### src/rtl/alu_serial_if.sv
// Handshake and operand/result bundle for the slice-serial ALU.
interface alu_serial_if #(
    parameter int WIDTH = 64
);
    logic             start;
    logic [WIDTH-1:0] a;
    logic [WIDTH-1:0] b;
    logic             cin;
    logic [1:0]       op;
    logic             busy;
    logic             done;
    logic [WIDTH-1:0] s;
    logic             cout;
    logic             zero;
    logic             ovf;

    // Requester side: issues operations and observes results.
    modport master (
        output start, a, b, cin, op,
        input  busy, done, s, cout, zero, ovf
    );

    // ALU side: accepts operations and produces results.
    modport slave (
        input  start, a, b, cin, op,
        output busy, done, s, cout, zero, ovf
    );
endinterface

### src/rtl/alu_serial.sv
// Slice-serial ALU: NOR/XOR/ADD/SUB on WIDTH-bit operands, SLICE bits per
// clock, LSB slice first, with a carry register bridging the slices.
module alu_serial #(
    parameter int WIDTH = 64,
    parameter int SLICE = 8
) (
    input logic         clk,
    input logic         rst,
    alu_serial_if.slave bus
);
    localparam int N  = WIDTH / SLICE;
    localparam int KW = (N > 1) ? $clog2(N) : 1;

    typedef enum logic [1:0] {IDLE, RUN, DONE} state_t;

    state_t           state_reg, state_next;
    logic [KW-1:0]    k_reg;
    logic [WIDTH-1:0] a_reg, b_reg, s_reg;
    logic [1:0]       op_reg;
    logic             carry_reg, cout_reg, zero_reg, ovf_reg;

    logic             accept, last;
    logic [SLICE-1:0] a_sl, b_sl, bp_sl, logic_sl, res_sl;
    logic [SLICE:0]   sum_sl;
    logic             slice_cout, bp_msb, ovf_final;
    logic [WIDTH-1:0] s_merged;

    // New work is taken only when nothing is in flight.
    assign accept = bus.start && (state_reg == IDLE || state_reg == DONE);
    assign last   = (k_reg == KW'(N - 1));

    assign a_sl = a_reg[k_reg*SLICE +: SLICE];
    assign b_sl = b_reg[k_reg*SLICE +: SLICE];

    // Per-bit operand conditioning and logic result; op[0] selects
    // inverted B for SUB and XOR (vs NOR) for the logic pair.
    generate
        for (genvar gi = 0; gi < SLICE; gi++) begin : g_bit
            assign bp_sl[gi]    = op_reg[0] ? ~b_sl[gi] : b_sl[gi];
            assign logic_sl[gi] = op_reg[0] ? (a_sl[gi] ^ b_sl[gi])
                                            : ~(a_sl[gi] | b_sl[gi]);
        end
    endgenerate

    assign sum_sl     = {1'b0, a_sl} + {1'b0, bp_sl} + {{SLICE{1'b0}}, carry_reg};
    assign res_sl     = op_reg[1] ? sum_sl[SLICE-1:0] : logic_sl;
    assign slice_cout = op_reg[1] & sum_sl[SLICE];

    // Overflow uses the final slice's MSB, which is the result MSB.
    assign bp_msb    = op_reg[0] ? ~b_reg[WIDTH-1] : b_reg[WIDTH-1];
    assign ovf_final = op_reg[1] & (a_reg[WIDTH-1] ~^ bp_msb)
                                 & (res_sl[SLICE-1] ^ a_reg[WIDTH-1]);

    // Result with the current slice merged in, so zero sees the full word.
    always_comb begin
        s_merged = s_reg;
        s_merged[k_reg*SLICE +: SLICE] = res_sl;
    end

    // State register.
    always_ff @(posedge clk) begin
        if (rst) state_reg <= IDLE;
        else     state_reg <= state_next;
    end

    // Next-state and handshake outputs.
    always_comb begin
        state_next = state_reg;
        bus.busy   = 1'b0;
        bus.done   = 1'b0;
        case (state_reg)
            IDLE: if (bus.start) state_next = RUN;
            RUN: begin
                bus.busy = 1'b1;
                if (last) state_next = DONE;
            end
            DONE: begin
                bus.done   = 1'b1;
                state_next = bus.start ? RUN : IDLE;
            end
            default: state_next = IDLE;
        endcase
    end

    // Operand latch, slice counter, carry chain and result/flag registers.
    always_ff @(posedge clk) begin
        if (rst) begin
            k_reg     <= '0;
            a_reg     <= '0;
            b_reg     <= '0;
            op_reg    <= 2'b00;
            carry_reg <= 1'b0;
            s_reg     <= '0;
            cout_reg  <= 1'b0;
            zero_reg  <= 1'b1;
            ovf_reg   <= 1'b0;
        end else if (accept) begin
            k_reg     <= '0;
            a_reg     <= bus.a;
            b_reg     <= bus.b;
            op_reg    <= bus.op;
            carry_reg <= bus.op[1] & bus.cin;
        end else if (state_reg == RUN) begin
            s_reg     <= s_merged;
            carry_reg <= slice_cout;
            k_reg     <= last ? '0 : k_reg + 1'b1;
            if (last) begin
                cout_reg <= slice_cout;
                zero_reg <= (s_merged == '0);
                ovf_reg  <= ovf_final;
            end
        end
    end

    assign bus.s    = s_reg;
    assign bus.cout = cout_reg;
    assign bus.zero = zero_reg;
    assign bus.ovf  = ovf_reg;
endmodule
### src/flat_wrapper.sv
// flat-port wrapper written by rule: the top's interface ports become plain ports
module alu_serial_flat 
#(
    parameter int WIDTH = 64,
    parameter int SLICE = 8
)
  (clk, rst, bus_start, bus_a, bus_b, bus_cin, bus_op, bus_busy, bus_done, bus_s, bus_cout, bus_zero, bus_ovf);
  alu_serial_if #(.WIDTH(WIDTH)) bus_i ();
  input logic clk;
  input logic rst;
  input wire logic [$bits(bus_i.start)-1:0] bus_start;
  input wire logic [$bits(bus_i.a)-1:0] bus_a;
  input wire logic [$bits(bus_i.b)-1:0] bus_b;
  input wire logic [$bits(bus_i.cin)-1:0] bus_cin;
  input wire logic [$bits(bus_i.op)-1:0] bus_op;
  output wire logic [$bits(bus_i.busy)-1:0] bus_busy;
  output wire logic [$bits(bus_i.done)-1:0] bus_done;
  output wire logic [$bits(bus_i.s)-1:0] bus_s;
  output wire logic [$bits(bus_i.cout)-1:0] bus_cout;
  output wire logic [$bits(bus_i.zero)-1:0] bus_zero;
  output wire logic [$bits(bus_i.ovf)-1:0] bus_ovf;
  assign bus_i.start = bus_start;
  assign bus_i.a = bus_a;
  assign bus_i.b = bus_b;
  assign bus_i.cin = bus_cin;
  assign bus_i.op = bus_op;
  assign bus_busy = bus_i.busy;
  assign bus_done = bus_i.done;
  assign bus_s = bus_i.s;
  assign bus_cout = bus_i.cout;
  assign bus_zero = bus_i.zero;
  assign bus_ovf = bus_i.ovf;
  alu_serial #(.WIDTH(WIDTH), .SLICE(SLICE)) u_core (.clk(clk), .rst(rst), .bus(bus_i));
endmodule
### config.mk
export PLATFORM = ihp-sg13g2
export DESIGN_NAME = alu_serial_flat
export DESIGN_NICKNAME = d
export VERILOG_FILES = /design/src/rtl/alu_serial_if.sv /design/src/rtl/alu_serial.sv /design/src/flat_wrapper.sv
export SDC_FILE = /design/constraint.sdc
export NUM_CORES = 1
export LEC_CHECK = 0
export BUFFER_PORTS_ARGS = -buffer_cell sg13g2_buf_2
export CAP_MARGIN = 15
export CORE_UTILIZATION = 50
export DETAILED_ROUTE_END_ITERATION = 16
export MAX_ROUTING_LAYER = Metal4
export PLACE_DENSITY = 0.73
export SYNTH_ARGS = -nofsm -noshare
export SYNTH_HDL_FRONTEND = slang
export SYNTH_SLANG_ARGS = --single-unit
### constraint.sdc
create_clock -name clk -period 3.8 [get_ports clk]
set_input_delay 0.19 -clock clk [delete_from_list [all_inputs] [get_ports clk]]
set_output_delay 0.19 -clock clk [all_outputs]
set_load 0.02 [all_outputs]
### ihp-sg13g2_excerpts/config.mk
# From ihp-sg13g2/config.mk (excerpt)
# The design's config.mk overrides what is set with ?=.
export DONT_USE_CELLS += \
sg13g2_lgcp_1 \
sg13g2_sighold \
sg13g2_slgcp_1 \
sg13g2_dfrbp_2
export IO_PLACER_V ?= Metal2
export IO_PLACER_H ?= Metal3
export MIN_ROUTING_LAYER    ?= Metal2
export MAX_ROUTING_LAYER    ?= Metal5
### ihp-sg13g2_excerpts/tech.lef
# From ihp-sg13g2/lef/sg13g2_tech.lef (excerpt)
LAYER Metal2
  TYPE ROUTING ;
  DIRECTION VERTICAL ;
  PITCH 0.48 ;
  WIDTH 0.20 ;
END Metal2
LAYER Metal3
  TYPE ROUTING ;
  DIRECTION HORIZONTAL ;
  PITCH 0.42 ;
  WIDTH 0.20 ;
END Metal3
LAYER Metal4
  TYPE ROUTING ;
  DIRECTION VERTICAL ;
  PITCH 0.48 ;
  WIDTH 0.20 ;
END Metal4
LAYER Metal5
  TYPE ROUTING ;
  DIRECTION HORIZONTAL ;
  PITCH 0.42 ;
  WIDTH 0.20 ;
END Metal5
# From ihp-sg13g2/lef/sg13g2_stdcell.lef (excerpt)
SITE CoreSite
  CLASS CORE ;
  SIZE 0.48 BY 3.78 ;
END CoreSite
### ihp-sg13g2_excerpts/setRC.tcl
# From ihp-sg13g2/setRC.tcl (excerpt)
# Resistance in kohm and capacitance in pF, per um of wire. Final timing uses extracted values instead.
set_layer_rc -layer Metal2 -resistance 2.53519E-03 -capacitance 1.69121E-04
set_layer_rc -layer Metal3 -resistance 1.54329E-03 -capacitance 1.82832E-04
set_layer_rc -layer Metal4 -resistance 6.31424E-04 -capacitance 1.66454E-04
set_layer_rc -layer Metal5 -resistance 6.84051E-04 -capacitance 8.57431E-05
set_wire_rc -signal -resistance 2.07259E-03 -capacitance 1.73072E-04
set_wire_rc -clock -resistance 2.48603E-03 -capacitance 1.44812E-04
### ihp-sg13g2_excerpts/cells.lib
/* Excerpt of the cell library that the flow read, with its values unchanged. It holds, for a
   selection of cell families, the type with the most total area after synthesis of run 1. Some
   cells of the worst setup path after layout of run 1 are included. Some of that path's arcs have
   their delay table, with only the index points near the path's slews and loads. Other cells,
   attributes and tables are omitted. */
/* ihp-sg13g2/lib/sg13g2_stdcell_typ_1p20V_25C.lib */
library (sg13g2_stdcell_typ_1p20V_25C) {
  delay_model : table_lookup;
  capacitive_load_unit (1,pf);
  leakage_power_unit : "1pW";
  time_unit : "1ns";
  voltage_unit : "1V";
  nom_temperature : 25;
  nom_voltage : 1.2;
  operating_conditions (sg13g2_stdcell_typ_1p20V_25C) {
    process : 1;
    temperature : 25;
    voltage : 1.2;
  }
  lu_table_template (TIMING_DELAY_7x7ds1) {
    variable_1 : input_net_transition;
    variable_2 : total_output_net_capacitance;
  }
  cell (sg13g2_a21oi_1) {
    area : 9.072;
    cell_leakage_power : 114.477;
    pin (Y) {
      direction : "output";
      function : "!((A1*A2)+B1)";
    }
    pin (A1) {
      direction : "input";
      capacitance : 0.00301392;
    }
    pin (A2) {
      direction : "input";
      capacitance : 0.00304949;
    }
    pin (B1) {
      direction : "input";
      capacitance : 0.00287829;
    }
  }
  cell (sg13g2_buf_1) {
    area : 7.2576;
    pin (X) {
      direction : "output";
      function : "A";
      timing () {
        related_pin : "A";
        timing_sense : positive_unate;
        timing_type : combinational;
        cell_rise (TIMING_DELAY_7x7ds1) {
          index_1 ("0.0966, 0.174, 0.3294");
          index_2 ("0.0234, 0.039, 0.0648, 0.108");
          values ( \
            "0.149228, 0.192875, 0.26469, 0.385024", \
            "0.170779, 0.214343, 0.286279, 0.406452", \
            "0.202704, 0.246186, 0.317797, 0.437829" \
          );
        }
      }
    }
    pin (A) {
      direction : "input";
      capacitance : 0.00226339;
    }
  }
  cell (sg13g2_dfrbpq_1) {
    area : 48.9888;
    cell_leakage_power : 510.516;
    pin (Q) {
      direction : "output";
      function : "IQ";
      timing () {
        related_pin : "CLK";
        timing_sense : non_unate;
        timing_type : rising_edge;
        cell_rise (TIMING_DELAY_7x7ds1) {
          index_1 ("0.0186, 0.0966, 0.174");
          index_2 ("0.001, 0.0234, 0.039");
          values ( \
            "0.156312, 0.221556, 0.264872", \
            "0.193883, 0.259702, 0.303134", \
            "0.219552, 0.28525, 0.328671" \
          );
        }
      }
    }
    pin (CLK) {
      direction : "input";
      capacitance : 0.00276968;
    }
    pin (D) {
      direction : "input";
      capacitance : 0.00141962;
    }
    pin (RESET_B) {
      direction : "input";
      capacitance : 0.00508666;
    }
    ff (IQ,IQN) {
      clear : "RESET_B'";
      clocked_on : "CLK";
      next_state : "D";
    }
  }
  cell (sg13g2_mux2_1) {
    area : 18.144;
    pin (X) {
      direction : "output";
      function : "(!S*A0)+(S*A1)";
      timing () {
        related_pin : "A1";
        timing_sense : positive_unate;
        timing_type : combinational;
        cell_fall (TIMING_DELAY_7x7ds1) {
          index_1 ("0.0186, 0.0966");
          index_2 ("0.001, 0.0234");
          values ( \
            "0.0969935, 0.171768", \
            "0.128675, 0.204437" \
          );
        }
      }
    }
    pin (A0) {
      direction : "input";
      capacitance : 0.00278055;
    }
    pin (A1) {
      direction : "input";
      capacitance : 0.00288461;
    }
    pin (S) {
      direction : "input";
      capacitance : 0.00505031;
    }
  }
  cell (sg13g2_nand2_1) {
    area : 7.2576;
    cell_leakage_power : 81.2456;
    pin (Y) {
      direction : "output";
      function : "!(A*B)";
    }
    pin (A) {
      direction : "input";
      capacitance : 0.00288593;
    }
    pin (B) {
      direction : "input";
      capacitance : 0.00297812;
    }
  }
  cell (sg13g2_nand2b_2) {
    area : 14.5152;
    pin (Y) {
      direction : "output";
      function : "!(!A_N*B)";
      timing () {
        related_pin : "A_N";
        timing_sense : positive_unate;
        timing_type : combinational;
        cell_fall (TIMING_DELAY_7x7ds1) {
          index_1 ("0.0186, 0.0966");
          index_2 ("0.001, 0.0468");
          values ( \
            "0.0842136, 0.188233", \
            "0.122387, 0.226631" \
          );
        }
      }
    }
    pin (A_N) {
      direction : "input";
      capacitance : 0.00219968;
    }
    pin (B) {
      direction : "input";
      capacitance : 0.00561566;
    }
  }
  cell (sg13g2_nor3_1) {
    area : 9.072;
    pin (Y) {
      direction : "output";
      function : "!(A+B+C)";
      timing () {
        related_pin : "C";
        timing_sense : negative_unate;
        timing_type : combinational;
        cell_rise (TIMING_DELAY_7x7ds1) {
          index_1 ("0.0186, 0.0966, 0.174");
          index_2 ("0.001, 0.0234, 0.039");
          values ( \
            "0.05497, 0.255903, 0.392517", \
            "0.079928, 0.28532, 0.42247", \
            "0.0963977, 0.315647, 0.452484" \
          );
        }
      }
    }
    pin (A) {
      direction : "input";
      capacitance : 0.00301098;
    }
    pin (B) {
      direction : "input";
      capacitance : 0.00302226;
    }
    pin (C) {
      direction : "input";
      capacitance : 0.00289876;
    }
  }
  cell (sg13g2_o21ai_1) {
    area : 9.072;
    pin (Y) {
      direction : "output";
      function : "!((A1+A2)*B1)";
      timing () {
        related_pin : "A2";
        timing_sense : negative_unate;
        timing_type : combinational;
        cell_rise (TIMING_DELAY_7x7ds1) {
          index_1 ("0.0186, 0.0966, 0.174");
          index_2 ("0.001, 0.0234, 0.039");
          values ( \
            "0.0584838, 0.216364, 0.323736", \
            "0.0878974, 0.251992, 0.359716", \
            "0.108542, 0.286795, 0.394957" \
          );
        }
      }
    }
    pin (A1) {
      direction : "input";
      capacitance : 0.00337155;
    }
    pin (A2) {
      direction : "input";
      capacitance : 0.0033406;
    }
    pin (B1) {
      direction : "input";
      capacitance : 0.00320963;
    }
  }
}
Use of the excerpt's cells after synthesis of run 1
- cells by type (cell ; number ; area (µm²)):
    dfrbpq_1 ; 203 ; 9944.7
    nand2_1 ; 309 ; 2242.6
    a21oi_1 ; 175 ; 1587.6
    nor3_1 ; 72 ; 653.2
    buf_1 ; 82 ; 595.1
    o21ai_1 ; 58 ; 526.2
    mux2_1 ; 24 ; 435.5
    nand2b_2 ; 1 ; 14.5
    types not in the excerpt (31) ; 429 ; 4885.3
    all cells ; 1353 ; 20884.7

Slew, load and delay along the final worst setup path of run 1
With extracted wires. A load is pins plus wire; the timer also models wire resistance, so a delay can differ from the table's value at that load.
- path kind: register to register
- launch clock arrival: 0.2953 ns
- arcs (cell ; arc ; transitions ; wire delay to the input (ns) ; input slew (ns) ; load (pF) ; cell delay (ns) ; output arrival (ns)):
    dfrbpq_1 ; CLK -> Q ; rise -> rise ; 0.0000 ; 0.0258 ; 0.0308 ; 0.2454 ; 0.5406
    buf_2 ; A -> X ; rise -> rise ; 0.0004 ; 0.1303 ; 0.0574 ; 0.1900 ; 0.7310
    buf_1 ; A -> X ; rise -> rise ; 0.0006 ; 0.1239 ; 0.0479 ; 0.2248 ; 0.9564
    buf_1 ; A -> X ; rise -> rise ; 0.0003 ; 0.1998 ; 0.0483 ; 0.2452 ; 1.2020
    mux4_1 ; S0 -> X ; rise -> fall ; 0.0005 ; 0.2018 ; 0.0075 ; 0.2898 ; 1.4923
    mux2_1 ; A1 -> X ; fall -> fall ; 0.0001 ; 0.0527 ; 0.0164 ; 0.1623 ; 1.6546
    nand2b_2 ; A_N -> Y ; fall -> fall ; 0.0004 ; 0.0745 ; 0.0209 ; 0.1566 ; 1.8116
    a22oi_1 ; A1 -> Y ; fall -> rise ; 0.0003 ; 0.0913 ; 0.0224 ; 0.2100 ; 2.0219
    a22oi_1 ; B2 -> Y ; rise -> fall ; 0.0002 ; 0.2170 ; 0.0168 ; 0.1803 ; 2.2025
    nor3_2 ; A -> Y ; fall -> rise ; 0.0002 ; 0.1651 ; 0.0113 ; 0.1558 ; 2.3584
    o21ai_1 ; A1 -> Y ; rise -> fall ; 0.0000 ; 0.1170 ; 0.0308 ; 0.2154 ; 2.5739
    nand2b_1 ; A_N -> Y ; fall -> fall ; 0.0004 ; 0.1946 ; 0.0142 ; 0.1754 ; 2.7498
    xnor2_1 ; B -> Y ; fall -> fall ; 0.0003 ; 0.1024 ; 0.0051 ; 0.1227 ; 2.8728
    o21ai_1 ; A2 -> Y ; fall -> rise ; 0.0001 ; 0.0652 ; 0.0300 ; 0.2830 ; 3.1559
    buf_1 ; A -> X ; rise -> rise ; 0.0003 ; 0.3191 ; 0.0296 ; 0.2177 ; 3.3739
    nor2_1 ; B -> Y ; rise -> fall ; 0.0006 ; 0.1282 ; 0.0045 ; 0.0612 ; 3.4357
    nor3_1 ; C -> Y ; fall -> rise ; 0.0000 ; 0.0434 ; 0.0044 ; 0.0931 ; 3.5289
- arrival time: 3.5289 ns
- data required time: 3.9610 ns
- setup slack: 0.4321 ns

==> load_flow_metrics.sql, run 1 <==
INSERT INTO impl_metrics (metric_group, metric, value, unit) VALUES
('status', 'status', 'finished clean', ''),
('synth', 'synth_comb_area_leader', 'simple AND/OR/NAND/NOR gates', ''),
('synth', 'post_synthesis_share_of_cell_area_spent_on_xor_and_xnor_gates', '1.53', '%'),
('sta', 'report.final.hold_viol_count', '0', ''),
('worst_setup_path', 'cp_cell_instances', 'buf_2 -> buf_1 -> buf_1 -> mux4_1 -> mux2_1 -> nand2b_2 -> a22oi_1 -> a22oi_1 -> nor3_2 -> o21ai_1 -> nand2b_1 -> xnor2_1 -> o21ai_1 -> buf_1 -> nor2_1 -> nor3_1', ''),
('clocking', 'cts_tree', 'done', ''),
('synth', 'synthMuxAreaShare', '7.38', '%'),
('worst_setup_path', 'arrival', '3.53', 'ns'),
('hold_path', 'timing.hold.worst.class', 'input port to register', ''),
('detailed_routing', 'route.detailed.wl_per_inst', '26.7', 'um'),
('pwr', 'ir_worst_vdd', '9.89', 'mV'),
('synth', 'synth_area_per_cell', '15.4', 'um^2'),
('grt', 'grt_usage', '15.2', '%'),
('detailed_routing', 'detailed_routing_wirelength_on_metal2', '25.0', 'mm'),
('pwr', 'power_frac_clock', '33.8', '%'),
('pwr', 'post-layout-total-power', '5.39', 'mW'),
('finish', 'layout-area-overhead-vs-synth', '21.9', '%'),
('pwr', 'switching_share', '18.2', '%'),
('synth', 'synth.area.top_cells', 'dfrbpq_1 (48%), nand2_1 (11%), a21oi_1 (7.6%)', ''),
('floorplanning', 'fp.dieH', '239', 'um'),
('sta', 'min_period', '3.37', 'ns'),
('pwr', 'pwr-share-comb', '9.5', '%'),
('run', 'max-cap-violations', '0', ''),
('grt', 'grt_max_degree', '9', ''),
('synth', 'synth.cell_area', '0.0209', 'mm^2'),
('floorplanning', 'die-area', '0.0573', 'mm^2'),
('worst_setup_path', 'worst_setup_path_start_kind', 'register', ''),
('grt', 'globalRouteOverflowTotal', '0', ''),
('detailed_routing', 'remaining_drc_errors', '0', ''),
('worst_setup_path', 'crit_slowest_cell', 'mux4_1', ''),
('finish', 'final.fill_count', '2148', ''),
('floorplanning', 'die_width', '239', 'um'),
('detailed_routing', 'vias', '10412', ''),
('clocking', 'latest_clock_arrival_within_the_worst_skew_pair', '0.30', 'ns'),
('detailed_routing', 'maxUsedRoutingLayer', 'Metal4', ''),
('place', 'dpl_cell_area', '0.0240', 'mm^2'),
('clocking', 'cts_root_buffer', 'buf_8', ''),
('pwr', 'power.sequential.fraction', '56.7', '%'),
('sta', 'max_freq', '297', 'MHz'),
('worst_setup_path', 'path_buf_inv', '4', ''),
('detailed_routing', 'routed-wl-metal3', '21.4', 'mm'),
('sta', 'min_period_over_period', '88.6', '%'),
('grt', 'via_count_of_the_first_global_routing_pass', '10750', ''),
('clocking', 'htree_levels', '2', ''),
('synth', 'yosysWarnings', '1', ''),
('synth', 'postSynthCellCount', '1353', ''),
('sta', 'post_route_worst_hold_slack', '0.0644', 'ns'),
('clocking', 'clkSinkCount', '203', ''),
('pwr', 'power_density', '212', 'mW/mm^2'),
('finish', 'final_core_utilization', '62.3', '%'),
('synth', 'yosys_register_bits', '203', ''),
('detailed_routing', 'finalWirelength', '48.2', 'mm'),
('synth', 'synth_compound_gate_area_share', '12.4', '%'),
('clocking', 'hold_buffers', '0', ''),
('detailed_routing', 'drt_first_iter_violations', '662', ''),
('synth', 'post_synth_top_area_cell', 'dfrbpq_1', ''),
('finish', 'final_design_area_no_fill', '0.0255', 'mm^2'),
('synth', 'synth_simple_gate_area_share', '24.9', '%'),
('detailed_routing', 'antenna_left', '0', ''),
('synth', 'synth_sequential_area_ratio', '47.6', '%'),
('worst_setup_path', 'worstPathRequired', '3.96', 'ns'),
('worst_setup_path', 'timing.critical_path.max_delay_family', 'compound AO/OA/AOI/OAI gates', ''),
('finish', 'finish.cell_count_without_fillers', '1806', ''),
('floorplanning', 'n_tap_cell', '0', ''),
('detailed_routing', 'wl_metal4', '1.76', 'mm'),
('clocking', 'cts_buffer_depth', '3', ''),
('synth', 'ys.flop_type', 'dfrbpq_1', ''),
('finish', 'final_stage_net_count', '1939', ''),
('pwr', 'p_sw', '0.981', 'mW'),
('sta', 'worst_clock_skew', '0.0104', 'ns'),
('floorplanning', 'rows', '53', '');
## logic make-up after synthesis
| logic type | Yosys count |
|---|---|
| AO/OA/AOI/OAI | 273 |
| XOR/XNOR | 22 |
| buffers and inverters | 143 |
| flip-flops | 203 |
| multiplexers | 53 |
| other | 1 |
| AND/OR/NAND/NOR | 658 |
## power groups by stage
stage | Sequential, mW | Combinational [mW] | Clock [mW]
6_report | 3.05 | 0.511 | 1.82
5_1_grt | 3.06 | 0.565 | 1.90
4_1_cts | 3.05 | 0.500 | 1.83
3_5_place_dp | 3.08 | 0.497 | 0
3_3_place_gp | 3.07 | 0.486 | 0
2_1_floorplan | 3.06 | 0.343 | 0
## cell usage after synthesis, types with 21 or more instances
cell type and count:
dfrbpq_1 203, mux4_1 29, mux2_1 24, nand2_1 309
inv_1 21, o21ai_1 58, nor2_1 171, buf_1 82
a21oi_1 175, nor3_1 72, a22oi_1 24
## cells in the final DEF, fill, tap and decap left out, types with 2 or more instances in the layout
cell and n:
a21o_1 8, a21oi_1 175, a221oi_1 6, a22oi_1 24, and2_1 15, buf_1 132, buf_16 29, buf_2 206
buf_8 5, dfrbpq_1 203, inv_1 21, mux2_1 24, mux4_1 29, nand2_1 309, nand2b_1 17, nand3_1 16
nand3b_1 4, nand4_1 5, nor2_1 171, nor2b_1 17, nor3_1 72, nor4_1 9, o21ai_1 58, or2_1 10
or3_1 5, or4_1 2, tiehi 203, xnor2_1 18, xor2_1 4
## worst register-to-register path, stage by stage (launching register included)
cell	delay (ns)
dfrbpq_1	0.25
buf_2	0.19
buf_1	0.23
buf_1	0.25
mux4_1	0.29
mux2_1	0.16
nand2b_2	0.16
a22oi_1	0.21
a22oi_1	0.18
nor3_2	0.16
o21ai_1	0.22
nand2b_1	0.18
xnor2_1	0.12
o21ai_1	0.28
buf_1	0.22
nor2_1	0.06
nor3_1	0.09
## what timing repair did
item                                    in CTS  in global routing
setup buffers                                0                  5
endpoints found under the hold margin        0                  0
endpoints found under the setup margin       0                  5
## routing by layer
| layer | vias up | global-route usage, % |
|---|---|---|
| Metal3 | 264 | 17.4 |
| Metal4 | 0 | 0.107 |
| Metal5 | - | - |
| Metal1 | 5443 | - |
| Metal2 | 4705 | 27.2 |
## final timing paths
path | depth (start not counted) | slack [ns] | end | start
max | 16 | 0.43 | u_core.bus.s[38]$_SDFFE_PP0P_ | u_core.k_reg[1]$_SDFFE_PP0P_
min | 3 | 0.06 | u_core.a_reg[14]$_SDFFE_PP0P_ | bus_a[14]
max reg2reg | 16 | 0.43 | u_core.bus.s[38]$_SDFFE_PP0P_ | u_core.k_reg[1]$_SDFFE_PP0P_
min reg2reg | 2 | 0.30 | u_core.a_reg[29]$_SDFFE_PP0P_ | u_core.a_reg[29]$_SDFFE_PP0P_
## final cells by class
type                            count  area, um^2  share of cell area [%]
Inverter                           22         122                   0.478
Multi-Input combinational cell   1006        9650                    37.9
Sequential cell                   203        9940                    39.1
Tie cell                          203        1470                    5.79
Clock buffer                       34        1430                    5.63
Timing Repair Buffer              338        2830                    11.1
Note: power is estimated with default switching activity, not from simulation.
==> run 2: changes to the inputs <==
--- a/config.mk
+++ b/config.mk
@@ -7,10 +7,10 @@
 export LEC_CHECK = 0
 export BUFFER_PORTS_ARGS = -buffer_cell sg13g2_buf_2
 export CAP_MARGIN = 15
-export CORE_UTILIZATION = 50
+export CORE_UTILIZATION = 25
 export DETAILED_ROUTE_END_ITERATION = 16
 export MAX_ROUTING_LAYER = Metal4
-export PLACE_DENSITY = 0.73
 export SYNTH_ARGS = -nofsm -noshare
 export SYNTH_HDL_FRONTEND = slang
 export SYNTH_SLANG_ARGS = --single-unit
+export TNS_END_PERCENT = 30
==> load_flow_metrics.sql, run 2 (synthesis gave the netlist of run 1 again) <==
INSERT INTO impl_metrics (metric_group, metric, value, unit) VALUES
('status', 'status', 'finished clean', ''),
('worst_setup_path', 'path_buf_inv', '2', ''),
('worst_setup_path', 'arrival', '3.52', 'ns'),
('finish', 'mostFrequentLayoutCells', 'nand2_1 (309), buf_2 (204), dfrbpq_1 (203), tiehi (203), a21oi_1 (175)', ''),
('worst_setup_path', 'worstPathRequired', '3.93', 'ns'),
('pwr', 'power_density', '218', 'mW/mm^2'),
('sta', 'max_freq', '295', 'MHz'),
('worst_setup_path', 'crit_slowest_cell', 'o21ai_1', ''),
('finish', 'diodes', '0', ''),
('detailed_routing', 'detailed_routing_wirelength_on_metal2', '26.8', 'mm'),
('place', 'place.port_buffers', '202', ''),
('detailed_routing', 'remaining_drc_errors', '0', ''),
('hold_path', 'timing.hold.worst.class', 'input port to register', ''),
('worst_setup_path', 'worst_setup_path_start_kind', 'register', ''),
('worst_setup_path', 'reg2regPathDepth', '16', ''),
('clocking', 'latest_clock_arrival_within_the_worst_skew_pair', '0.26', 'ns'),
('pwr', 'post-layout-total-power', '5.56', 'mW'),
('clocking', 'clk_transition_reported_paths', '0.03', 'ns'),
('sta', 'worst_clock_skew', '0.0116', 'ns'),
('clocking', 'cts_repair_resize_count', '0', ''),
('grt', 'antenna_found_initial', '0', ''),
('worst_setup_path', 'r2r_end', 'u_core.bus.zero$_SDFFE_PP1P_', ''),
('floorplanning', 'n_tap_cell', '0', ''),
('grt', 'grt_usage', '9.09', '%'),
('floorplanning', 'die-area', '0.105', 'mm^2'),
('sta', 'min_period', '3.39', 'ns'),
('sta', 'setup_violations', '0', ''),
('place', 'dp_hpwl', '45.0', 'mm'),
('run', 'max-cap-violations', '0', ''),
('clocking', 'cts_tree', 'done', ''),
('worst_setup_path', 'critPathMaxFanout', '8', ''),
('detailed_routing', 'antenna_left', '0', ''),
('detailed_routing', 'vias', '10469', ''),
('floorplanning', 'die_width', '324', 'um'),
('detailed_routing', 'finalWirelength', '54.6', 'mm'),
('clocking', 'clkSinkCount', '203', ''),
('floorplanning', 'io-pin-count', '203', ''),
('place', 'dpl_cell_area', '0.0240', 'mm^2'),
('grt', 'globalRouteOverflowTotal', '0', ''),
('hold_path', 'worstHoldEndpoint', 'u_core.b_reg[34]$_SDFFE_PP0P_', ''),
('detailed_routing', 'routed_via_count_divided_by_cell_count', '5.80', ''),
('worst_setup_path', 'critical-path-top-cell-by-count', 'o21ai_1', ''),
('sta', 'min_period_over_period', '89.1', '%'),
('grt', 'via_count_of_the_first_global_routing_pass', '10823', ''),
('grt', 'grt_max_degree', '9', ''),
('place', 'globalplace.congestion', '0.681', ''),
('pwr', 'ir_worst_vdd', '5.33', 'mV'),
('detailed_routing', 'route.detailed.wl_per_inst', '30.3', 'um'),
('finish', 'final_design_area_no_fill', '0.0255', 'mm^2'),
('floorplanning', 'coreArea', '0.0829', 'mm^2'),
('sta', 'report.final.hold_viol_count', '0', ''),
('floorplanning', 'fp.dieH', '324', 'um'),
('worst_setup_path', 'critical-path-max-stage-delay', '0.31', 'ns'),
('worst_setup_path', 'cp_cell_instances', 'buf_1 -> mux2_1 -> mux4_1 -> o21ai_1 -> and3_2 -> o21ai_1 -> a22oi_1 -> nor3_2 -> o21ai_1 -> a21o_2 -> and4_2 -> nand2_1 -> a221oi_1 -> buf_1 -> o21ai_1 -> a21oi_2', ''),
('worst_setup_path', 'timing_worst_setup_path_type', 'register to register', ''),
('floorplanning', 'rows', '76', ''),
('sta', 'max_fanout_violation_count', '0', ''),
('sta', 'finalSetupTns', '0', 'ns'),
('floorplanning', 'floorplan.initialDensity', '25.2', '%'),
('sta', 'final-max-slew-violation-count', '0', ''),
('finish', 'leading_cell_type_in_the_layout_fill_and_taps_excluded', 'nand2_1', ''),
('finish', 'final_stage_net_count', '1938', ''),
('sta', 'rsz0062_at_grt', 'no', ''),
('detailed_routing', 'drtPass1Iterations', '5', ''),
('clocking', 'cts_root_buffer', 'buf_16', ''),
('detailed_routing', 'routed-wl-metal3', '26.4', 'mm'),
('worst_setup_path', 'timing.critical_path.max_delay_family', 'compound AO/OA/AOI/OAI gates', ''),
('clocking', 'htree_levels', '2', ''),
('hold_path', 'min_from', 'bus_b[34]', ''),
('detailed_routing', 'drt_first_iter_violations', '417', ''),
('worst_setup_path', 'path_depth', '16', ''),
('finish', 'post_route_cells_drive_above_1_share', '13.6', '%'),
('pwr', 'static-leakage-power', '3690', 'nW'),
('clocking', 'post_cts_setup_repair_bufs', '0', ''),
('sta', 'tightest_slew', '0.587', 'ns'),
('hold_path', 'min_delay_path_depth', '3', ''),
('sta', 'timing.max_slew.rel_slack', '76.6', '%'),
('grt', 'wire_length_of_the_first_global_routing_pass', '80.1', 'mm'),
('detailed_routing', 'wl_metal4', '1.39', 'mm'),
('worst_setup_path', 'ff2ff_setup_slack', '0.41', 'ns'),
('worst_setup_path', 'kind_of_end_point_of_the_critical_path', 'register', ''),
('clocking', 'cts_made_buffers', '31', ''),
('detailed_routing', 'maxUsedRoutingLayer', 'Metal4', ''),
('finish', 'layout-area-overhead-vs-synth', '22.3', '%'),
('clocking', 'hold_buffers', '0', ''),
('worst_setup_path', 'timing.rr.start', 'u_core.k_reg[1]$_SDFFE_PP0P_', ''),
('clocking', 'cts_buffer_depth', '3', '');
run 2: power breakdown:
| group | total, mW | internal (mW) | switching [mW] |
|---|---|---|---|
| registers | 3.05 | 3.01 | 0.0451 |
| logic | 0.521 | 0.196 | 0.325 |
| clock network | 1.99 | 1.30 | 0.681 |
| total | 5.56 | 4.50 | 1.05 |
run 2: worst max-delay path by stage:
stage | start | end | slack, ns
2_1_floorplan | u_core.k_reg[1]$_SDFFE_PP0P_ | u_core.bus.s[15]$_SDFFE_PP0P_ | 1.40
3_3_place_gp | u_core.k_reg[1]$_SDFFE_PP0P_ | u_core.bus.s[15]$_SDFFE_PP0P_ | 0.62
3_5_place_dp | u_core.k_reg[1]$_SDFFE_PP0P_ | u_core.bus.zero$_SDFFE_PP1P_ | 0.46
4_1_cts | u_core.k_reg[1]$_SDFFE_PP0P_ | u_core.bus.zero$_SDFFE_PP1P_ | 0.45
5_1_grt | u_core.k_reg[1]$_SDFFE_PP0P_ | u_core.bus.zero$_SDFFE_PP1P_ | 0.21
6_report | u_core.k_reg[1]$_SDFFE_PP0P_ | u_core.bus.zero$_SDFFE_PP1P_ | 0.41
run 2: cell type report:
type / count / area (um^2)
fillers: 5558 / 57300
multi-input cells: 1006 / 9650
tie cells: 203 / 1470
flip-flops and latches: 203 / 9940
repair buffers: 337 / 2820
clock buffers: 34 / 1540
inverters: 22 / 122
run 2: through the flow:
| stage | utilization (%) | setup WS (ns) | cells | hold slack, ns |
|---|---|---|---|---|
| after global routing | 30.8 | 0.207 | 1805 | 0.0752 |
| after CTS | 30.8 | 0.452 | 1805 | 0.0783 |
| after global placement | 29.0 | 0.625 | 1771 | 0.286 |
| after floorplan | - | 1.40 | 1555 | 0.275 |
| final | 30.8 | 0.413 | 1805 | 0.108 |
| after detailed placement | 29.0 | 0.463 | 1771 | 0.291 |
run 2: per-layer routing:
metal,vias up,track usage (%)
Metal2,4762,15.1
Metal1,5452,-
Metal4,0,0.0765
Metal5,-,-
Metal3,255,11.5
run 2: tightest hold or removal path, delay by kind of cell:
kind                   cells  cell delay [ns]
AOI/OAI and AO/OA          1             0.05
buffers and inverters      1             0.06
and+or+nand+nor            1             0.03
==> run 3: changes to the inputs <==
--- a/config.mk
+++ b/config.mk
@@ -5,6 +5,7 @@
 export SDC_FILE = /design/constraint.sdc
 export NUM_CORES = 1
 export LEC_CHECK = 0
+export ABC_AREA = 1
 export BUFFER_PORTS_ARGS = -buffer_cell sg13g2_buf_2
 export CAP_MARGIN = 15
 export CORE_UTILIZATION = 25
==> load_flow_metrics.sql, run 3 <==
INSERT INTO impl_metrics (metric_group, metric, value, unit) VALUES
('sta', 'tightest_slew', '0.431', 'ns'),
('finish', 'post_route_cells_drive_above_1_share', '16.6', '%'),
('floorplanning', 'n_tap_cell', '0', ''),
('sta', 'worst_clock_skew', '0.00546', 'ns'),
('place', 'place_worst_setup_slack', '0.730', 'ns'),
('clocking', 'post_cts_setup_repair_bufs', '0', ''),
('worst_setup_path', 'arrival', '3.22', 'ns'),
('floorplanning', 'die-area', '0.101', 'mm^2'),
('place', 'place.port_buffers', '202', ''),
('hold_path', 'min_delay_path_depth', '2', ''),
('synth', 'most_repeated_cell_in_the_gate_level_netlist_after_synthesis', 'a21oi_1', ''),
('grt', 'grt_max_degree', '9', ''),
('sta', 'finalSetupTns', '0', 'ns'),
('clocking', 'cts_root_buffer', 'buf_16', ''),
('grt', 'via_count_of_the_first_global_routing_pass', '10824', ''),
('sta', 'max_freq', '324', 'MHz'),
('run', 'max-cap-violations', '0', ''),
('grt', 'grt_usage', '9.68', '%'),
('synth', 'synth.top_cell.area_share', '50.0', '%'),
('pwr', 'ir_worst_vdd', '4.24', 'mV'),
('synth', 'synthMuxAreaShare', '0', '%'),
('sta', 'max_fanout_violation_count', '0', ''),
('finish', 'leading_cell_type_in_the_layout_fill_and_taps_excluded', 'a21oi_1', ''),
('floorplanning', 'coreArea', '0.0788', 'mm^2'),
('synth', 'postSynthCellCount', '1364', ''),
('detailed_routing', 'drt_first_iter_violations', '593', ''),
('sta', 'min_period', '3.09', 'ns'),
('clocking', 'cts_made_buffers', '31', ''),
('floorplanning', 'die_width', '317', 'um'),
('sta', 'rsz0062_at_grt', 'no', ''),
('finish', 'final_stage_net_count', '1975', ''),
('pwr', 'post-layout-total-power', '5.82', 'mW'),
('detailed_routing', 'wl_metal4', '1.94', 'mm'),
('place', 'dp_hpwl', '45.6', 'mm'),
('worst_setup_path', 'timing_worst_setup_path_type', 'register to register', ''),
('pwr', 'static-leakage-power', '3480', 'nW'),
('worst_setup_path', 'worstPathRequired', '3.94', 'ns'),
('worst_setup_path', 'kind_of_end_point_of_the_critical_path', 'register', ''),
('worst_setup_path', 'worst_setup_path_start_kind', 'register', ''),
('sta', 'min_period_over_period', '81.2', '%'),
('clocking', 'cts_buffer_depth', '3', ''),
('synth', 'synth_sequential_area_ratio', '50.0', '%'),
('finish', 'finish.cell_count_without_fillers', '1843', ''),
('grt', 'antenna_found_initial', '0', ''),
('detailed_routing', 'finalWirelength', '54.7', 'mm'),
('finish', 'final_design_area_no_fill', '0.0249', 'mm^2'),
('detailed_routing', 'drtPass1Iterations', '5', ''),
('sta', 'timing.final.ws_setup', '0.713', 'ns'),
('finish', 'final.fill_count', '5275', ''),
('worst_setup_path', 'critical-path-max-stage-delay', '0.23', 'ns'),
('clocking', 'clkSinkCount', '203', ''),
('synth', 'ys.flop_type', 'dfrbpq_1', ''),
('finish', 'final-seq-area', '0.00994', 'mm^2'),
('clocking', 'htree_levels', '2', ''),
('worst_setup_path', 'reg2regPathDepth', '32', ''),
('synth', 'synth.cell_area', '0.0199', 'mm^2'),
('synth', 'yosysUniqueCellTypes', '30', ''),
('detailed_routing', 'vias', '10522', ''),
('finish', 'diodes', '0', ''),
('synth', 'synth_top_cells_by_count', 'a21oi_1 (258), o21ai_1 (234), dfrbpq_1 (203)', ''),
('synth', 'synth.area.top_cells', 'dfrbpq_1 (50%), a21oi_1 (12%), o21ai_1 (11%)', ''),
('detailed_routing', 'antenna_left', '0', ''),
('detailed_routing', 'routed-wl-metal3', '25.4', 'mm'),
('grt', 'globalRouteOverflowTotal', '0', ''),
('finish', 'mostFrequentLayoutCells', 'a21oi_1 (258), o21ai_1 (234), buf_2 (205)', ''),
('hold_path', 'timing.hold.worst.class', 'input port to register', ''),
('synth', 'synth_simple_gate_area_share', '15.0', '%'),
('synth', 'post_synthesis_share_of_cell_area_spent_on_xor_and_xnor_gates', '0.875', '%'),
('synth', 'yosys_register_bits', '203', ''),
('worst_setup_path', 'crit_slowest_cell', 'dfrbpq_1', ''),
('detailed_routing', 'route.detailed.wl_per_inst', '29.7', 'um'),
('synth', 'synth_comb_area_leader', 'compound AO/OA/AOI/OAI gates', ''),
('synth', 'post_synth_top_area_cell', 'dfrbpq_1', ''),
('clocking', 'cts_tree', 'done', ''),
('floorplanning', 'floorplan.initialDensity', '25.2', '%'),
('floorplanning', 'fp.dieH', '317', 'um'),
('detailed_routing', 'remaining_drc_errors', '0', ''),
('grt', 'wire_length_of_the_first_global_routing_pass', '80.6', 'mm'),
('status', 'status', 'finished clean', ''),
('synth', 'synth_compound_gate_area_share', '25.1', '%'),
('detailed_routing', 'routed_via_count_divided_by_cell_count', '5.71', ''),
('finish', 'layout-area-overhead-vs-synth', '24.9', '%'),
('sta', 'timing.max_slew.rel_slack', '82.8', '%'),
('sta', 'report.final.hold_viol_count', '0', ''),
('clocking', 'latest_clock_arrival_within_the_worst_skew_pair', '0.26', 'ns'),
('place', 'dpl_cell_area', '0.0233', 'mm^2'),
('clocking', 'cts_repair_resize_count', '0', ''),
('worst_setup_path', 'critPathMaxFanout', '8', ''),
('place', 'globalplace.congestion', '0.653', ''),
('floorplanning', 'io-pin-count', '203', ''),
('clocking', 'clk_transition_reported_paths', '0.02', 'ns'),
('synth', 'yosysWarnings', '1', ''),
('synth', 'synth_area_per_cell', '14.6', 'um^2'),
('detailed_routing', 'detailed_routing_wirelength_on_metal2', '27.4', 'mm'),
('sta', 'final-max-slew-violation-count', '0', ''),
('finish', 'multi_input_comb_area', '0.00815', 'mm^2'),
('clocking', 'hold_buffers', '0', ''),
('sta', 'setup_violations', '0', ''),
('place', 'placed_cells', '1808', ''),
('floorplanning', 'rows', '74', ''),
('pwr', 'power_density', '234', 'mW/mm^2'),
('worst_setup_path', 'critical-path-top-cell-by-count', 'nand2_2', '');
==> run 3: worst paths after layout <==
kind                                  from                       endpoint  slack [ns]
max           u_core.k_reg[1]$_SDFFE_PP0P_   u_core.bus.zero$_SDFFE_PP1P_        0.71
min                                    rst    u_core.bus.ovf$_SDFFE_PP0P_        0.12
max reg2reg   u_core.k_reg[1]$_SDFFE_PP0P_   u_core.bus.zero$_SDFFE_PP1P_        0.71
min reg2reg  u_core.a_reg[60]$_SDFFE_PP0P_  u_core.a_reg[60]$_SDFFE_PP0P_        0.29
==> run 3: worst max-delay path, delay by kind of cell (launching register included) <==
family,cells,cell delay (ns)
buffers and inverters,5,0.59
AOI/OAI and AO/OA,2,0.25
and+or+nand+nor,25,1.89
DFF,1,0.23
==> run 3: cell type report <==
cell class	instances	area share [%]
inverters	169	3.80
flip-flops and latches	203	40.0
multi-input cells	895	32.8
clock buffers	33	6.02
repair buffers	338	11.4
tie cells	203	5.93
clock inverters	2	0.0657
==> run 3: logic make-up (layout without fill, tap and decap cells) <==
kind of cell | after synthesis | in the layout
buffers and inverters | 265 | 542
xor gates and xnor gates | 12 | 12
DFF | 203 | 203
and+or+nand+nor | 348 | 348
other | 1 | 203
AOI/OAI and AO/OA | 535 | 535
==> run 3: routing by layer <==
metal,GRT usage [%],share of wire (%)
Metal5,-,0
Metal3,11.7,46
Metal2,16.6,50
Metal4,0.228,3.5
==> run 3: where the power goes <==
group	total (mW)	switching [mW]	internal [mW]
logic	0.697	0.458	0.238
registers	3.18	0.0835	3.10
clock network	1.94	0.675	1.27
==> run 3: stage by stage <==
step                hold WS, ns  utilization, %
global placement          0.279            29.6
floorplan                 0.266               -
global route             0.0844            31.5
CTS                      0.0817            31.5
finish                    0.118            31.5
detailed placement        0.283            29.6
